===== src/rtl/celery_pkg.sv =====
// Shared Celery3D raster-path types: vertices, setup results, queued triangle
// commands and the dispatch FSM state encodings.
package celery_pkg;

  typedef struct packed {
    logic signed [15:0] x;
    logic signed [15:0] y;
    logic        [15:0] z;
  } vertex_t;

  typedef struct packed {
    logic               valid;
    logic        [15:0] min_x;
    logic        [15:0] min_y;
    logic        [15:0] max_x;
    logic        [15:0] max_y;
    logic signed [31:0] e0_c;
    logic signed [31:0] e1_c;
    logic signed [31:0] e2_c;
  } triangle_setup_t;

  typedef struct packed {
    vertex_t v0;
    vertex_t v1;
    vertex_t v2;
  } tri_cmd_t;

  typedef enum logic {S_IDLE, S_WAIT} setup_fsm_t;
  typedef enum logic {R_IDLE, R_RUN}  rast_fsm_t;

endpackage


===== src/rtl/tri_queue.sv =====
// Synchronous FIFO of triangle commands; head visible combinationally, push/pop take effect at the edge.
// Pushes while full and pops while empty are dropped; flush empties the queue at the next edge.
module tri_queue
  import celery_pkg::*;
#(
  parameter int DEPTH = 4
) (
  input  logic                     clk,
  input  logic                     rst_n,
  input  logic                     push,
  input  logic                     pop,
  input  logic                     flush,
  input  tri_cmd_t                 din,
  output tri_cmd_t                 dout,
  output logic                     full,
  output logic                     empty,
  output logic [$clog2(DEPTH):0]   level
);

  localparam int AW = $clog2(DEPTH);

  tri_cmd_t        mem [DEPTH];
  logic [AW-1:0]   wr_ptr;
  logic [AW-1:0]   rd_ptr;
  logic [AW:0]     count;
  logic            do_push;
  logic            do_pop;

  assign full    = (count == (AW+1)'(DEPTH));
  assign empty   = (count == '0);
  assign level   = count;
  assign dout    = mem[rd_ptr];
  assign do_push = push && !full && !flush;
  assign do_pop  = pop && !empty && !flush;

  always_ff @(posedge clk or negedge rst_n) begin
    if (!rst_n) begin
      wr_ptr <= '0;
      rd_ptr <= '0;
      count  <= '0;
    end else if (flush) begin
      rd_ptr <= wr_ptr;
      count  <= '0;
    end else begin
      if (do_push) wr_ptr <= wr_ptr + AW'(1);
      if (do_pop)  rd_ptr <= rd_ptr + AW'(1);
      count <= count + (AW+1)'(do_push) - (AW+1)'(do_pop);
    end
  end

  always_ff @(posedge clk) begin
    if (do_push) mem[wr_ptr] <= din;
  end

endmodule


===== src/rtl/raster_dispatch.sv =====
// Triangle front-end: queue -> setup (start/done) -> 2 result slots -> rasterizer (start/done), in order.
// setup_start 1 cycle after push, rast_start 1 cycle after setup_done; tri_ready low when full or flushing. RAST_STATS_EN builds the counters.
module raster_dispatch
  import celery_pkg::*;
#(
  parameter int QUEUE_DEPTH = 4,
  parameter int CNT_WIDTH   = 32
) (
  input  logic                           clk,
  input  logic                           rst_n,
  input  vertex_t                        v0,
  input  vertex_t                        v1,
  input  vertex_t                        v2,
  input  logic                           tri_valid,
  output logic                           tri_ready,
  input  logic                           flush,
  output vertex_t                        setup_v0,
  output vertex_t                        setup_v1,
  output vertex_t                        setup_v2,
  output logic                           setup_start,
  input  logic                           setup_done,
  input  triangle_setup_t                setup_result,
  output triangle_setup_t                rast_tri,
  output logic                           rast_start,
  input  logic                           rast_done,
  output logic [$clog2(QUEUE_DEPTH):0]   queue_level,
  output logic                           busy,
  input  logic                           stat_clear,
  output logic [CNT_WIDTH-1:0]           stat_accepted,
  output logic [CNT_WIDTH-1:0]           stat_culled,
  output logic [CNT_WIDTH-1:0]           stat_drawn
);

  tri_cmd_t        q_head;
  logic            q_full;
  logic            q_empty;
  logic            push;
  logic            issue;
  setup_fsm_t      s_state, s_next;
  rast_fsm_t       r_state, r_next;
  triangle_setup_t slot_q [2];
  logic [1:0]      slot_full;
  logic [1:0]      slot_ready;
  logic            wr_ptr;
  logic            rd_ptr;
  logic [1:0]      res_cnt;
  logic [1:0]      res_after;
  logic            setup_done_acc;
  logic            setup_ok;
  logic            setup_cull;
  logic            rast_done_acc;
  logic            can_issue;
  logic            launch;
  logic            launch_sel;
  triangle_setup_t launch_data;

  assign tri_ready = !q_full && !flush;
  assign push      = tri_valid && tri_ready;

  tri_queue #(.DEPTH(QUEUE_DEPTH)) u_queue (
    .clk   (clk),
    .rst_n (rst_n),
    .push  (push),
    .pop   (issue),
    .flush (flush),
    .din   ({v0, v1, v2}),
    .dout  (q_head),
    .full  (q_full),
    .empty (q_empty),
    .level (queue_level)
  );

  // Done strobes only count in the matching wait/run state, so stray strobes after reset are ignored.
  assign setup_done_acc = (s_state == S_WAIT) && setup_done;
  assign setup_ok       = setup_done_acc && setup_result.valid;
  assign setup_cull     = setup_done_acc && !setup_result.valid;
  assign rast_done_acc  = (r_state == R_RUN) && rast_done;

  // Reservations released this cycle can be reused at the same edge.
  assign res_after  = res_cnt - 2'(setup_cull) - 2'(rast_done_acc);
  assign can_issue  = !q_empty && !flush && !res_after[1];
  assign slot_ready = slot_full | ({2{setup_ok}} & (wr_ptr ? 2'b10 : 2'b01));

  always_comb begin
    s_next = s_state;
    issue  = 1'b0;
    case (s_state)
      S_IDLE: begin
        if (can_issue) begin
          issue  = 1'b1;
          s_next = S_WAIT;
        end
      end
      S_WAIT: begin
        if (setup_done) begin
          if (can_issue && !setup_start) issue = 1'b1;
          else                           s_next = S_IDLE;
        end
      end
      default: s_next = S_IDLE;
    endcase
  end

  always_comb begin
    r_next     = r_state;
    launch     = 1'b0;
    launch_sel = rd_ptr;
    case (r_state)
      R_IDLE: begin
        if (slot_ready[rd_ptr]) begin
          launch = 1'b1;
          r_next = R_RUN;
        end
      end
      R_RUN: begin
        if (rast_done) begin
          launch_sel = ~rd_ptr;
          if (slot_ready[~rd_ptr] && !rast_start) launch = 1'b1;
          else                                    r_next = R_IDLE;
        end
      end
      default: r_next = R_IDLE;
    endcase
    // A slot being written this cycle is forwarded straight from the setup unit.
    launch_data = slot_full[launch_sel] ? slot_q[launch_sel] : setup_result;
  end

  always_ff @(posedge clk or negedge rst_n) begin
    if (!rst_n) begin
      s_state     <= S_IDLE;
      r_state     <= R_IDLE;
      setup_start <= 1'b0;
      rast_start  <= 1'b0;
      setup_v0    <= '0;
      setup_v1    <= '0;
      setup_v2    <= '0;
      rast_tri    <= '0;
      slot_full   <= '0;
      wr_ptr      <= 1'b0;
      rd_ptr      <= 1'b0;
      res_cnt     <= '0;
    end else begin
      s_state     <= s_next;
      r_state     <= r_next;
      setup_start <= issue;
      rast_start  <= launch;
      res_cnt     <= res_after + 2'(issue);
      if (issue) begin
        setup_v0 <= q_head.v0;
        setup_v1 <= q_head.v1;
        setup_v2 <= q_head.v2;
      end
      if (launch) rast_tri <= launch_data;
      if (rast_done_acc) begin
        slot_full[rd_ptr] <= 1'b0;
        rd_ptr            <= ~rd_ptr;
      end
      if (setup_ok) begin
        slot_full[wr_ptr] <= 1'b1;
        wr_ptr            <= ~wr_ptr;
      end
    end
  end

  always_ff @(posedge clk) begin
    if (setup_ok) slot_q[wr_ptr] <= setup_result;
  end

  assign busy = !q_empty || (s_state == S_WAIT) || (|slot_full) || (r_state == R_RUN);

`ifdef RAST_STATS_EN
  logic [CNT_WIDTH-1:0] acc_q, cull_q, drawn_q;

  always_ff @(posedge clk or negedge rst_n) begin
    if (!rst_n) begin
      acc_q   <= '0;
      cull_q  <= '0;
      drawn_q <= '0;
    end else if (stat_clear) begin
      acc_q   <= '0;
      cull_q  <= '0;
      drawn_q <= '0;
    end else begin
      if (push && acc_q != '1)           acc_q   <= acc_q + CNT_WIDTH'(1);
      if (setup_cull && cull_q != '1)    cull_q  <= cull_q + CNT_WIDTH'(1);
      if (rast_done_acc && drawn_q != '1) drawn_q <= drawn_q + CNT_WIDTH'(1);
    end
  end

  assign stat_accepted = acc_q;
  assign stat_culled   = cull_q;
  assign stat_drawn    = drawn_q;
`else
  logic unused_stat_clear;
  assign unused_stat_clear = stat_clear;
  assign stat_accepted     = '0;
  assign stat_culled       = '0;
  assign stat_drawn        = '0;
`endif

endmodule


===== config.mk =====
export PLATFORM = ihp-sg13g2
export DESIGN_NAME = raster_dispatch
export DESIGN_NICKNAME = d
export VERILOG_FILES = /design/src/rtl/celery_pkg.sv /design/src/rtl/tri_queue.sv /design/src/rtl/raster_dispatch.sv
export SDC_FILE = /design/constraint.sdc
export NUM_CORES = 1
export LEC_CHECK = 0
export ABC_AREA = 1
export ABC_CLOCK_PERIOD_IN_PS = 1900
export BUFFER_PORTS_ARGS = -buffer_cell sg13g2_buf_4
export CAP_MARGIN = 20
export CORE_ASPECT_RATIO = 1.75
export CORE_MARGIN = 20
export CORE_UTILIZATION = 35
export DETAILED_ROUTE_END_ITERATION = 7
export GPL_TIMING_DRIVEN = 0
export SETUP_SLACK_MARGIN = 0.5
export SLEW_MARGIN = 20
export SYNTH_ARGS = -nofsm -noshare
export SYNTH_HDL_FRONTEND = slang
export SYNTH_SLANG_ARGS = --single-unit

===== constraint.sdc =====
create_clock -name clk -period 1.9 [get_ports clk]
set_input_delay 0.095 -clock clk [delete_from_list [all_inputs] [get_ports clk]]
set_output_delay 0.095 -clock clk [all_outputs]
set_load 0.005 [all_outputs]

# After elaboration in Yosys (flattened, before gate mapping)
# Memory sizes are Yosys's and may differ from the RTL's. A register that Yosys moved wholly into a read port is not among the register bits.
# Cells that the tools add are included.
totals:
  regBits: 178
  word_cells: 111
  out_inout_bits: 408
  input_bits: 312
  mem_count: 2
  mem_bits_rw: 898
op_classes:
  magnitude_cmp: 6
  n_mux: 35
  reduce_logical: 31
  add_sub_neg: 7
  bitwise: 10
  n_eq_ne: 1
memory_table:
  columns: ["name", "words", "word_bits", "rd", "rd_clocked_by_memory_dff", "wr", "line", "text"]
  rows:
  - ["u_queue.mem", 4, 144, 1, 1, 1, "tri_queue.sv:22", "tri_cmd_t mem [DEPTH];"]
  - ["slot_q", 2, 161, 1, 0, 1, "raster_dispatch.sv:41", "triangle_setup_t slot_q [2];"]
op_table:
  columns: ["op", "count"]
  rows:
  - ["161-bit two-way mux", 1]
  - ["1-bit two-way mux", 22]
  - ["1-bit logical AND", 16]
  - ["2-bit two-way mux", 5]
  - ["1-bit logical NOT", 8]
  - ["1-bit by 2-bit < comparator with 1-bit output, second input constant", 4]
  - ["1-bit case mux with 2 select lines", 4]
  - ["1-bit inverter", 5]
  - ["2-bit by 1-bit adder with 2-bit output, second input constant", 2]
  - ["2-bit bitwise AND", 2]
  - ["2-bit OR", 2]
  - ["2-bit by 1-bit subtractor with 2-bit output", 2]
  - ["3-bit by 1-bit adder with 3-bit output", 1]
  - ["3-bit equality test, second input constant", 1]
  - ["3-bit logical NOT", 1]
  - ["1-bit logical OR", 3]
  - ["3-bit two-way mux", 1]
  - ["3-bit by 1-bit subtractor with 3-bit output", 1]
  - ["2-bit by 1-bit adder with 2-bit output", 1]
  - ["1-bit demux with 1-bit select", 2]
  - ["1-bit >= comparator, second input constant", 2]
  - ["2-bit inverter", 1]
  - ["2-bit AND reduction", 1]
  - ["2-bit nonzero test", 1]
  - ["2-bit OR reduction", 1]

# Depth between registers and ports, before layout
# Gate-level depths: netlist of the first run.
logic_depth:
  ltp_word: 14
  mapped_depth: 16
  ltp_nobuf: 14

# Modules after synthesis
# A second synthesis of the first run with hierarchy kept.
hier_totals:
  cells_unflattened: 6601
  area_unflattened_um2: 107668.3
modules_own_cells:
  columns: ["module", "area_per_inst_um2", "seq_area_each_um2", "instances", "cells_each"]
  rows:
  - ["raster_dispatch", 58302.1, 31205.9, 1, 3713]
  - ["tri_queue", 49366.2, 28560.5, 1, 2888]

# Worst setup path after synthesis of the first run
# No wires, ideal clock.
synth_path:
  path_type: "flip-flop to flip-flop"
  from: "reg s_state"
  to: "reg, netlist name setup_v0[0]"
  period_less_slack_ns: 1.235
  path_buffers: 4
  slack_ns: 0.665
  required_ns: 1.778
  setup_ns: 0.122
  t_arrival_ns: 1.113
  stages_incl_launch_ff: 12
  path_cell_list: "dfrbpq_1 > buf_8 > nand2_2 > nor2_2 > nand2_1 > a21oi_1 > nand2_2 > nand3_1 > buf_4 > buf_4 > buf_4 > mux2_1"
synth_between:
  elab_chain_len: 10
  word_cells_on_any_way: 12
  cone_classes: "add/sub (2); mux (4); bitwise (1); reduce/logical (5)"
synth_rtl:
  columns: ["item", "line", "text"]
  rows:
  - ["start, declared", "raster_dispatch.sv:39", "setup_fsm_t s_state, s_next;"]
  - ["start signal, assigned", "raster_dispatch.sv:143", "s_state <= s_next;"]
  - ["1-bit logical AND", "raster_dispatch.sv:74", "assign setup_done_acc = (s_state == S_WAIT) && setup_done;"]
  - ["1-bit logical AND", "raster_dispatch.sv:76", "assign setup_cull = setup_done_acc && !setup_result.valid;"]
  - ["2-bit by 1-bit subtractor with 2-bit output (2 in a row)", "raster_dispatch.sv:80", "assign res_after = res_cnt - 2'(setup_cull) - 2'(rast_done_acc);"]
  - ["1-bit logical NOT", "raster_dispatch.sv:81", "assign can_issue = !q_empty && !flush && !res_after[1];"]
  - ["1-bit logical AND", "raster_dispatch.sv:81", null]
  - ["1-bit logical AND", "raster_dispatch.sv:96", "if (can_issue && !setup_start) issue = 1'b1;"]
  - ["1-bit two-way mux", "raster_dispatch.sv:96", null]
  - ["1-bit two-way mux", "raster_dispatch.sv:95", "if (setup_done) begin"]
  - ["1-bit case mux with 2 select lines (*)", "raster_dispatch.sv:87", "case (s_state)"]
# Mark *: on every way between the ends. The rest lies on a longest branch, timed or not.
# A chain may end at the register's enable or synchronous reset.

# Worst setup path after layout of the first run
layout_path:
  from: "reg r_state"
  to: "reg rast_tri[27] (netlist bit)"
layout_between:
  elab_chain_len: 4
  word_cells_on_any_way: 7
  cone_classes: "mux (5); bitwise (1); memory (1)"
layout_rtl:
  columns: ["item", "line", "text"]
  rows:
  - ["start, declared", "raster_dispatch.sv:40", "rast_fsm_t r_state, r_next;"]
  - ["start signal, assigned", "raster_dispatch.sv:144", "r_state <= r_next;"]
  - ["1-bit two-way mux", "raster_dispatch.sv:108", "case (r_state)"]
  - ["1-bit two-way mux (implied by the code) (2 in a row)", "raster_dispatch.sv:125", "launch_data = slot_full[launch_sel] ? slot_q[launch_sel] : setup_result;"]
  - ["161-bit two-way mux", "raster_dispatch.sv:125", null]
  - ["end signal, assigned", "raster_dispatch.sv:153", "if (launch) rast_tri <= launch_data;"]
  - ["end, declared", "raster_dispatch.sv:23", "output triangle_setup_t rast_tri,"]
# Parallel ways exist; a longest one is shown, timed or not. The select of a mux whose other input is x is not followed.

==> results.yml, run 1 <==
outcome:
  status: "finished, violations left"
  failed_checks: "max-fanout violations"
drt:
  drt-pass1-iter-count: 5
  routed_wire_length_per_instance_um: 36.2
  dr_total_vias: 51700
  wirelength_metal2_mm: 167
  detail_route.vias_per_cell: 6.03
  metal4_length_mm: 24.0
  detailedRoute.firstIterationViolations: 3746
  postRouteAntennaNets: 0
  routed-wl-metal3_mm: 119
  drc_errors: 0
  route.final.wire_length_mm: 310
layout:
  fraction_of_layout_instances_using_a_drive_strength_above_1: 0.227
  fin_cells: 8572
  final.fill_count: 14500
  post_layout_util: 0.534
  syn_to_final_growth_pct: 51.2
  multi_input_comb_area_mm2: 0.0338
  ff_latch_area_mm2: 0.0598
  layout.nets: 8874
  design_area_mm2: 0.152
job:
  maxCapViolations: 0
die:
  ioPinCount: 720
  horizontal_die_dimension_um: 445
  initial_utilization: 0.353
  rows: 186
  die_area_mm2: 0.333
  design.core.area_mm2: 0.284
  die_height_um: 749
  n_tap_cell: 0
timing:
  final_layout_setup_total_negative_slack_ns: 0
  max_slew_margin: 0.867
  final.min_clock_period_ns: 1.64
  setup_viol_count_final: 0
  drv_fanout: 1
  setup_repair_after_global_routing_missed_its_margin: "true"
  tightest_slew_ns: 0.332
  finalHoldViolations: 0
  fin_crit_sh: 0.861
  final.hold.worst_slack_ns: 0.252
  max_freq_mhz: 611
  drv_slew: 0
  worst_setup_margin_ns: 0.265
  clock-skew-final_ns: 0.0143
critical_path:
  worst_path_largest_cell_delay_ns: 0.19
  path_class: "register to register"
  path_delay_family: "buffers and inverters"
  crit_path_end_kind: "register"
  critical-path-top-cell-by-count: "buf_16"
  critical_path_required_ns: 2.20
  timing.critical_path.buf_inv: 10
  crit_path_cell_trace: "nand2_2 > buf_2 > buf_1 > buf_1 > nor2_2 > a22oi_1 > a21o_1 > nand2_2 > buf_8 > buf_16 > buf_16 > buf_16 > buf_16 > buf_16 > buf_16 > a21oi_1"
  critPathArrivalTime_ns: 1.94
  slowest_cell_on_crit_path: "dfrbpq_2"
  cp-start-kind: "register"
  critical_path.max_fanout: 8
pwr:
  power.ir.vdd_worst_uv: 31400
  power.density_mw_per_mm2: 823
  p_leak_nw: 9870
  total_power_mw: 125
placed_design:
  numPortBuffers: 620
  placed_cells_incl_taps: 7799
  final_estimated_routing_congestion_in_global_placement: 0.582
  placement.setup.worst_slack_ns: -0.568
  placed_area_mm2: 0.120
  place.detailed.hpwl_mm: 234
synthesis:
  total_standard_cell_area_after_synthesis_mm2: 0.101
  synthCells: 5762
  yosysUniqueCellTypes: 27
  flop_and_latch_count_out_of_synthesis: 1220
  post_synth_main_area_contributors: "dfrbpq_1 59%, o21ai_1 12%, nand2_1 6.6%, mux2_1 5.5%, a21oi_1 4.2%"
  syn-mean-instance-area_um2: 17.4
  seq_area_frac_synth: 0.594
  ys_warn_count: 1
  synth_top_cell_by_area: "dfrbpq_1"
  synth_top_area_frac: 0.594
min_path:
  hp-class: "primary input to register"
clock_tree:
  clkLatencyLatePin_ns: 0.44
  cts_max_level: 5
  clk_pin_slew_worst_paths_ns: 0.03
  clock_root_buffer_master: "buf_16"
  cts_buffer_depth: 4
  cts-buffers-inserted: 202
  tritoncts: "built"
  clock_sinks: 1220
grt:
  grt_antenna_before_repair: 14
  largest_net_degree_at_the_start_of_global_routing: 17
  via_count_of_the_first_global_routing_pass: 49400
  grt_pass1_wl_mm: 413
  grtUsageTotal: 0.110
  grt-ovfl-total: 0
tightest hold or removal path: cells and delay by family:
family / cells / cell delay [ns]
compound gates: 1 / 0.07
buf+inv: 3 / 0.50
routing by layer:
metal / up-vias / track usage / share of wire
Metal1: 24600 / - / -
Metal2: 24900 / 0.288 / 0.54
Metal3: 2176 / 0.155 / 0.38
Metal4: 38 / 0.00937 / 0.078
Metal5: - / 0 / 0.00079
registers in the layout (all words and copies together) (netlist names), 2 cells and up:
| name | flops |
|---|---|
| u_queue.wr_ptr | 2 |
| setup_v1 | 48 |
| u_queue.mem | 576 |
| res_cnt | 2 |
| setup_v0 | 48 |
| slot_full | 2 |
| setup_v2 | 48 |
| u_queue.level | 3 |
| slot_q | 322 |
| rast_tri | 161 |
| u_queue.rd_ptr | 2 |
final timing paths:
kind,from,slack [ns],cells after the start,to
setup / recovery,r_state,0.26,16,rast_tri[27]
hold / removal,setup_result[21],0.25,4,slot_q[1][21]
setup reg to reg,r_state,0.26,16,rast_tri[27]
hold reg to reg,slot_q[0][160],0.28,1,slot_q[0][160]
max in group asynchronous,rst_n,0.51,7,setup_v1[9]
min in group asynchronous,rst_n,0.30,3,rast_tri[96]
synthesized netlist by cell type:
master       n
buf_2      132
xnor2_1      9
a22oi_1      2
buf_8       48
a21oi_1    470
nor2b_2      2
tielo        1
dfrbpq_1  1220
nand3_1      6
inv_2        5
nor2_1     474
nand4_1      2
o21ai_1   1338
tiehi        1
nor2b_1      1
buf_4      120
nor3_2       1
mux2_1     304
nand2_1    914
buf_1      225
nor3_1       2
nor4_1       1
nand2b_1     2
inv_1      469
nor2_2       3
nand2_2      8
a21o_1       2
logic make-up (layout without fill, tap and decap cells):
kind of cell    Yosys count  count (layout)  share of synthesized area
compound gates         1812            1812                      0.164
buf+inv                 999            2814                     0.0825
other cells               2             997                   0.000144
simple gates           1416            1416                      0.103
flops                  1220            1220                      0.594
xor+xnor                  9               9                    0.00130
mux                     304             304                     0.0549
what timing repair did:
action | 4_1_cts | 5_1_grt
hold buffers | 309 | 0
hold endpoints to repair | 1069 | 0
setup buffers | 63 | 187
pin swaps | 34 | 218
setup endpoints to repair | 1244 | 1176
resized for setup | 480 | 1318
layout make-up:
cell class                 instances  area share
sequential                      1220       0.393
multi-input combinational       3541       0.222
timing repair buffer            1604       0.187
buffer                           525      0.0700
clock buffer                     210      0.0625
tie                              994      0.0474
inverter                         474      0.0172
antenna                            3    0.000107
clock inverter                     1   0.0000358
report_power, final:
group          switching [mW]  internal (mW)
Sequential               4.56           51.7
Clock                    8.28           16.0
Combinational            20.9           23.6
Total                    33.8           91.4
cells in the final DEF (no fill, tap or decap), types with 137 or more instances in the layout:
master / count
a21oi_1: 294
a21oi_2: 176
buf_1: 392
buf_16: 512
buf_2: 137
buf_4: 781
buf_8: 208
dfrbpq_1: 1215
dlygate4sd3_1: 309
inv_1: 467
mux2_1: 304
nand2_1: 838
nor2_1: 444
o21ai_1: 1338
tiehi: 898
No activity file was read; power rests on OpenSTA's default activity.
==> run 2, diff against run 1 <==
- SYNTH_HIERARCHICAL: unset -> 1
==> run 2 against run 1 <==
The flow now finishes without violations. Worst setup slack worse by 0.22 ns. Critical endpoint is now u_queue/mem[1][18]. Critical path type unchanged. Sequential cell count unchanged. Largest power group unchanged. Register-to-register slack lost 0.22 ns. Sequential share of layout area grew 0.77 points. Largest cell class unchanged.
==> results.yml, run 2 <==
timing:
  setup_viol_count_final: 0
  clock-skew-final_ns: 0.0145
  drv_fanout: 0
  max_freq_mhz: 539
  drv_slew: 0
  tightest_slew_ns: 0.514
  worst_setup_margin_ns: 0.0453
  fin_crit_sh: 0.976
  setup_repair_after_global_routing_missed_its_margin: "true"
  final.min_clock_period_ns: 1.85
  final_layout_setup_total_negative_slack_ns: 0
  max_slew_margin: 0.795
  finalHoldViolations: 0
placed_design:
  placed_cells_incl_taps: 8714
  place.detailed.hpwl_mm: 247
  final_estimated_routing_congestion_in_global_placement: 0.552
  numPortBuffers: 622
  placed_area_mm2: 0.128
  placement.setup.worst_slack_ns: -1.31
grt:
  grtUsageTotal: 0.109
  grt-ovfl-total: 0
  largest_net_degree_at_the_start_of_global_routing: 11
  grt_pass1_wl_mm: 438
  grt_antenna_before_repair: 16
  via_count_of_the_first_global_routing_pass: 53500
synthesis:
  synth_top_cell_by_area: "dfrbpq_1"
  total_standard_cell_area_after_synthesis_mm2: 0.108
  synthCells: 6601
  ys_warn_count: 4
  yosysUniqueCellTypes: 29
  syn-mean-instance-area_um2: 16.3
  synth_top_area_frac: 0.555
  synth_common_cells: "2,070 x nand2_1, 1,220 x dfrbpq_1, 1,067 x o21ai_1"
  synth_top_flop_cell: "dfrbpq_1"
  yosys.cell_count.top_type: "nand2_1"
  post_synth_main_area_contributors: "dfrbpq_1 56%, nand2_1 14%, o21ai_1 9.0%, nand2_2 5.7%, inv_1 2.5%"
  flop_and_latch_count_out_of_synthesis: 1220
  seq_area_frac_synth: 0.555
layout:
  layout_top_registers: "u_queue/mem x576, slot_q x322, rast_tri x161"
  final_cell_mix: "2,000 x nand2_1, 1,216 x dfrbpq_1, 1,067 x o21ai_1"
  regMostFlops: "u_queue/mem"
  fraction_of_layout_instances_using_a_drive_strength_above_1: 0.231
  fin_cells: 9385
  num_antenna_cells: 0
  design_area_mm2: 0.149
  syn_to_final_growth_pct: 38.5
  mostFrequentLayoutCell: "nand2_1"
  final.fill_count: 17200
  layout.nets: 9690
  max_reg_flops: 576
outcome:
  status: "finished, final reports clean"
clock_tree:
  tritoncts: "built"
  cts_buffer_depth: 4
  cts-buffers-inserted: 194
  clkLatencyLatePin_ns: 0.40
  clock_sinks: 1220
  clock_root_buffer_master: "buf_16"
  cts_max_level: 5
  clk_pin_slew_worst_paths_ns: 0.03
critical_path:
  critical-path-top-cell-by-count: "nand2_2"
  crit-reg2reg-capture: "u_queue/mem[1][18]"
  critPathArrivalTime_ns: 2.11
  crit_path_end_kind: "register"
  slowest_cell_on_crit_path: "dfrbpq_2"
  critical_path_required_ns: 2.16
  path_class: "register to register"
  path_delay_family: "buffers and inverters"
  crit_path_cell_trace: "nor2_2 > nand2_2 > inv_2 > nor2_2 > and2_2 > nand2_2 > inv_4 > nand2_2 > inv_4 > buf_1 > nand3_1 > buf_4 > buf_4 > buf_8 > buf_16 > buf_8 > buf_1 > o21ai_1"
  rr_startpoint: "u_queue/level[0]"
  timing.critical_path.buf_inv: 10
  worst_reg_to_reg_path_cell_count: 18
  critical_path.max_fanout: 8
  r2r_slack_ns: 0.05
  worst_path_largest_cell_delay_ns: 0.19
  cp-start-kind: "register"
drt:
  drc_errors: 0
  postRouteAntennaNets: 0
  detail_route.vias_per_cell: 5.78
  routed_wire_length_per_instance_um: 33.2
  dr_total_vias: 54200
  detailedRoute.firstIterationViolations: 3766
  route.final.wire_length_mm: 312
  drt-pass1-iter-count: 5
die:
  design.core.area_mm2: 0.306
  die_area_mm2: 0.355
  n_tap_cell: 0
  die_height_um: 774
  initial_utilization: 0.352
  ioPinCount: 720
  rows: 193
  horizontal_die_dimension_um: 459
pwr:
  total_power_mw: 116
  power.ir.vdd_worst_uv: 54800
  power.density_mw_per_mm2: 777
  p_leak_nw: 11100
min_path:
  hp-class: "primary input to async pin"
job:
  maxCapViolations: 0
[run 2: cell types whose count changed in the layout (fill, tap and decap cells not counted), moves of 149 or more]
cell / change
a21oi_2: -173
mux2_1: -304
nand2_1: +1162
nand2_2: +553
o21ai_1: -271
buf_1: +151
nor2_1: -443
nand3_1: +149
[run 2: worst max path at each step]
| stage | startpoint | cells after the start | end |
|---|---|---|---|
| after global placement | rst_n | 1 | setup_v1[11] |
| after detailed placement | s_state | 14 | setup_v2[33] |
| final | u_queue/level[0] | 18 | u_queue/mem[1][18] |
| after CTS | u_queue/rd_ptr[0] | 9 | setup_v2[47] |
| after floorplan | s_state | 20 | u_queue/level[2] |
| after global routing | s_state | 21 | u_queue/level[2] |
[run 2: final cells by class]
cell class              count  area [um^2]  share of cell area
flip-flops and latches   1220        59800               0.401
plain buffers             560         9470              0.0635
tie cells                 994         7210              0.0484
clock buffers             202         9140              0.0613
multi-input cells        4323        37100               0.249
inverters                 495         2760              0.0185
clock inverters             1         5.44           0.0000365
repair buffers           1590        23600               0.159
[run 2: repair_timing]
item,in CTS,in global routing
pin swaps,115,30
setup buffers,81,77
gates resized for setup,506,280
endpoints found under the hold margin,1066,0
hold buffers,309,0
setup endpoints to repair,1260,1265
[run 2: cell families after synthesis]
logic type             Yosys count  synth area share
flip-flops                    1220             0.555
XOR/XNOR                         7          0.000944
AO/OA/AOI/OAI                 1504             0.129
AND/OR/NAND/NOR               2812             0.212
other                            3          0.000202
buffers and inverters         1055             0.103
[run 2: stage by stage]
stage / hold WS (ns) / util
2_1_floorplan: 0.169 / -
3_3_place_gp: 0.255 / 0.405
3_5_place_dp: 0.266 / 0.417
4_1_cts: 0.0555 / 0.477
5_1_grt: 0.121 / 0.488
6_report: 0.257 / 0.488
[run 2: metal layers]
| layer | vias up | share of wire | wire [um] | GRT usage |
|---|---|---|---|---|
| Metal4 | 44 | 0.078 | 24400 | 0.0141 |
| Metal3 | 2127 | 0.40 | 125000 | 0.155 |
| Metal5 | - | 0.00096 | 300 | 0.000105 |
| Metal2 | 25400 | 0.52 | 162000 | 0.278 |
| Metal1 | 26600 | - | - | - |
[run 2: report_power, final]
group,switching (mW),total [mW],internal (mW)
registers,4.19,55.3,51.1
clock network,8.20,23.6,15.4
logic,19.5,36.9,17.4
total,31.9,116,83.9
==> run 3, diff against run 2 <==
- ABC_CLOCK_PERIOD_IN_PS: 1900 -> 1800
- PLACE_DENSITY: unset -> 0.64
- clock period: 1.9 -> 1.8 ns (I/O delays scaled with it)
==> run 3 against run 2 <==
The flow now finishes with violations (negative hold slack, max-fanout violations, negative setup slack). Non-clock buffer count rose by 39. Worst setup slack got worse by 0.12 ns. Design area rose by 2.4%. Sequential cell count did not move. Sequential share of layout area fell by 0.93 points. Wire length fell by 0.13%.
==> results.yml, run 3 (synthesis results as in run 2) <==
critical_path:
  r2r_slack_ns: -0.08
  critical_path.max_fanout: 3
  path_class: "register to register"
  slowest_cell_on_crit_path: "dfrbpq_1"
  path_delay_family: "simple AND/OR/NAND/NOR gates"
  cp-start-kind: "register"
  critPathArrivalTime_ns: 2.15
  crit_path_end_kind: "register"
  timing.critical_path.buf_inv: 7
  worst_path_largest_cell_delay_ns: 0.19
  crit_path_cell_trace: "buf_8 > nand2_2 > nor2b_2 > buf_8 > nand2_2 > a21oi_2 > inv_2 > nand2_2 > nand3_1 > buf_8 > buf_16 > inv_8 > nand3_1 > buf_2 > nor2b_2 > nor2b_2 > nor2_2 > nand2_2 > nand3_1 > nand2_1 > nor2b_2"
  critical_path_required_ns: 2.07
layout:
  final.fill_count: 16900
  fraction_of_layout_instances_using_a_drive_strength_above_1: 0.246
  syn_to_final_growth_pct: 41.8
  max_reg_flops: 576
  mostFrequentLayoutCell: "nand2_1"
  fin_cells: 9426
  post_layout_util: 0.499
  layout_top_registers: "u_queue/mem x576, slot_q x322, rast_tri x161"
  regMostFlops: "u_queue/mem"
  layout.nets: 9729
  final_cell_mix: "1,906 x nand2_1, 1,216 x dfrbpq_1, 1,067 x o21ai_1"
drt:
  route.final.wire_length_mm: 311
  detail_route.vias_per_cell: 5.78
  routed_wire_length_per_instance_um: 33.0
  drt-pass1-iter-count: 5
  dr_total_vias: 54500
  drc_errors: 0
  detailedRoute.firstIterationViolations: 3816
  postRouteAntennaNets: 0
pwr:
  sw_frac_of_total: 0.275
  power.combinational.fraction: 0.332
  internal_power_mw: 90.5
  power.density_mw_per_mm2: 818
  netSwitchingPower_mw: 34.3
  total_power_mw: 125
  seq_power_share: 0.468
  p_leak_nw: 10900
  clock_power_share: 0.200
  power.ir.vdd_worst_uv: 62500
job:
  maxCapViolations: 0
outcome:
  failed_checks: "negative hold slack, max-fanout violations, negative setup slack"
  status: "finished, violations left"
grt:
  globalRoutemetal4Util: 0.0120
  grt_antenna_before_repair: 14
  grt_use_metal3: 0.154
  grt_pass1_wl_mm: 436
  largest_net_degree_at_the_start_of_global_routing: 9
  grt-ovfl-total: 0
  grtUsageTotal: 0.108
  grt-busiest-layer: "Metal2"
  groute.layer.metal2.usage: 0.278
  via_count_of_the_first_global_routing_pass: 53600
clock_tree:
  clkLatencyLatePin_ns: 0.40
  tritoncts: "built"
  cts-buffers-inserted: 194
  hold_buffers: 309
  cts_buffer_depth: 4
  clock_root_buffer_master: "buf_16"
  clk_pin_slew_worst_paths_ns: 0.03
  clock_sinks: 1220
  cts_max_level: 5
die:
  rows: 193
  horizontal_die_dimension_um: 459
  n_tap_cell: 0
  initial_utilization: 0.352
  die_height_um: 774
  die_area_mm2: 0.355
  ioPinCount: 720
  design.core.area_mm2: 0.306
timing:
  drv_slew: 0
  setup_repair_after_global_routing_missed_its_margin: "true"
  fin_crit_sh: 1.04
  setup_viol_count_final: 42
  clock-skew-final_ns: 0.0128
  max_slew_margin: 0.809
  final.min_clock_period_ns: 1.88
  finalHoldViolations: 1
  drv_fanout: 1
  max_freq_mhz: 533
  final.hold.worst_slack_ns: -0.0273
  final_layout_setup_total_negative_slack_ns: -0.528
  worst_setup_margin_ns: -0.0763
  tightest_slew_ns: 0.478
min_path:
  hp-class: "primary input to register"
placed_design:
  final_estimated_routing_congestion_in_global_placement: 0.548
  place.detailed.hpwl_mm: 244
  placed_cells_incl_taps: 8715
  numPortBuffers: 622
==> run 3: cell types whose count changed in the layout (fill, tap and decap cells not counted), sizes merged <==
cell,delta
antennanp,+2
buf,+39
==> run 3: what timing repair did <==
item	CTS	global route
gates cloned	0	0
endpoints found under the hold margin	1066	4
endpoints found under the setup margin	1412	1236
setup buffers	124	74
pin swaps	170	76
resized for setup	696	427
==> run 3: worst reg2reg max path, stage delays in order, from the launching register on <==
cell and delay [ns]:
dfrbpq_1 0.19, buf_8 0.08, nand2_2 0.09, nor2b_2 0.08
buf_8 0.10, nand2_2 0.06, a21oi_2 0.11, inv_2 0.04
nand2_2 0.03, nand3_1 0.11, buf_8 0.11, buf_16 0.08
inv_8 0.02, nand3_1 0.08, buf_2 0.12, nor2b_2 0.06
nor2b_2 0.05, nor2_2 0.09, nand2_2 0.07, nand3_1 0.05
nand2_1 0.08, nor2b_2 0.06
==> run 3: power groups by stage <==
stage / sequential, mW / combinational, mW / clock [mW]
floorplan: 57.1 / 19.7 / 0
global placement: 58.2 / 30.3 / 0
detailed placement: 58.4 / 33.3 / 0
CTS: 58.3 / 38.9 / 25.0
global route: 59.2 / 44.9 / 26.1
finish: 58.4 / 41.4 / 25.0
==> run 3: final timing paths <==
check,from,endpoint,cells past startpoint
max reg2reg,s_state,u_queue/level[2],21
max,s_state,u_queue/level[2],21
min in group asynchronous,rst_n,rast_tri[112],2
min reg2reg,slot_q[0][160],slot_q[0][160],1
max in group asynchronous,rst_n,setup_v2[47],5
min,flush,u_queue/level[0],3
==> run 3: final cells by class <==
class,instances,area [um^2],area share
antenna,2,10.9,0.0000713
buffer,560,10500,0.0688
clock buffer,202,9140,0.0599
clock inverter,1,5.44,0.0000357
inverter,495,2780,0.0182
multi-input combinational,4323,37500,0.245
sequential,1220,59800,0.392
tie,994,7210,0.0473
timing repair buffer,1629,25800,0.169
==> run 3: metal layers <==
metal / routed length [um] / vias up
Metal1: - / 26700
Metal2: 164000 / 25500
Metal3: 124000 / 2186
Metal4: 23300 / 48
Metal5: 262 / -
==> run 3: through the flow <==
| stage | area (um^2) | hold WS [ns] | setup slack, ns |
|---|---|---|---|
| global placement | 124000 | 0.271 | -1.25 |
| CTS | 148000 | -0.186 | -0.0421 |
| detailed placement | 128000 | 0.270 | -1.45 |
| finish | 153000 | -0.0273 | -0.0763 |
| global route | 153000 | -0.188 | -0.217 |
| floorplan | 115000 | 0.164 | 0.239 |
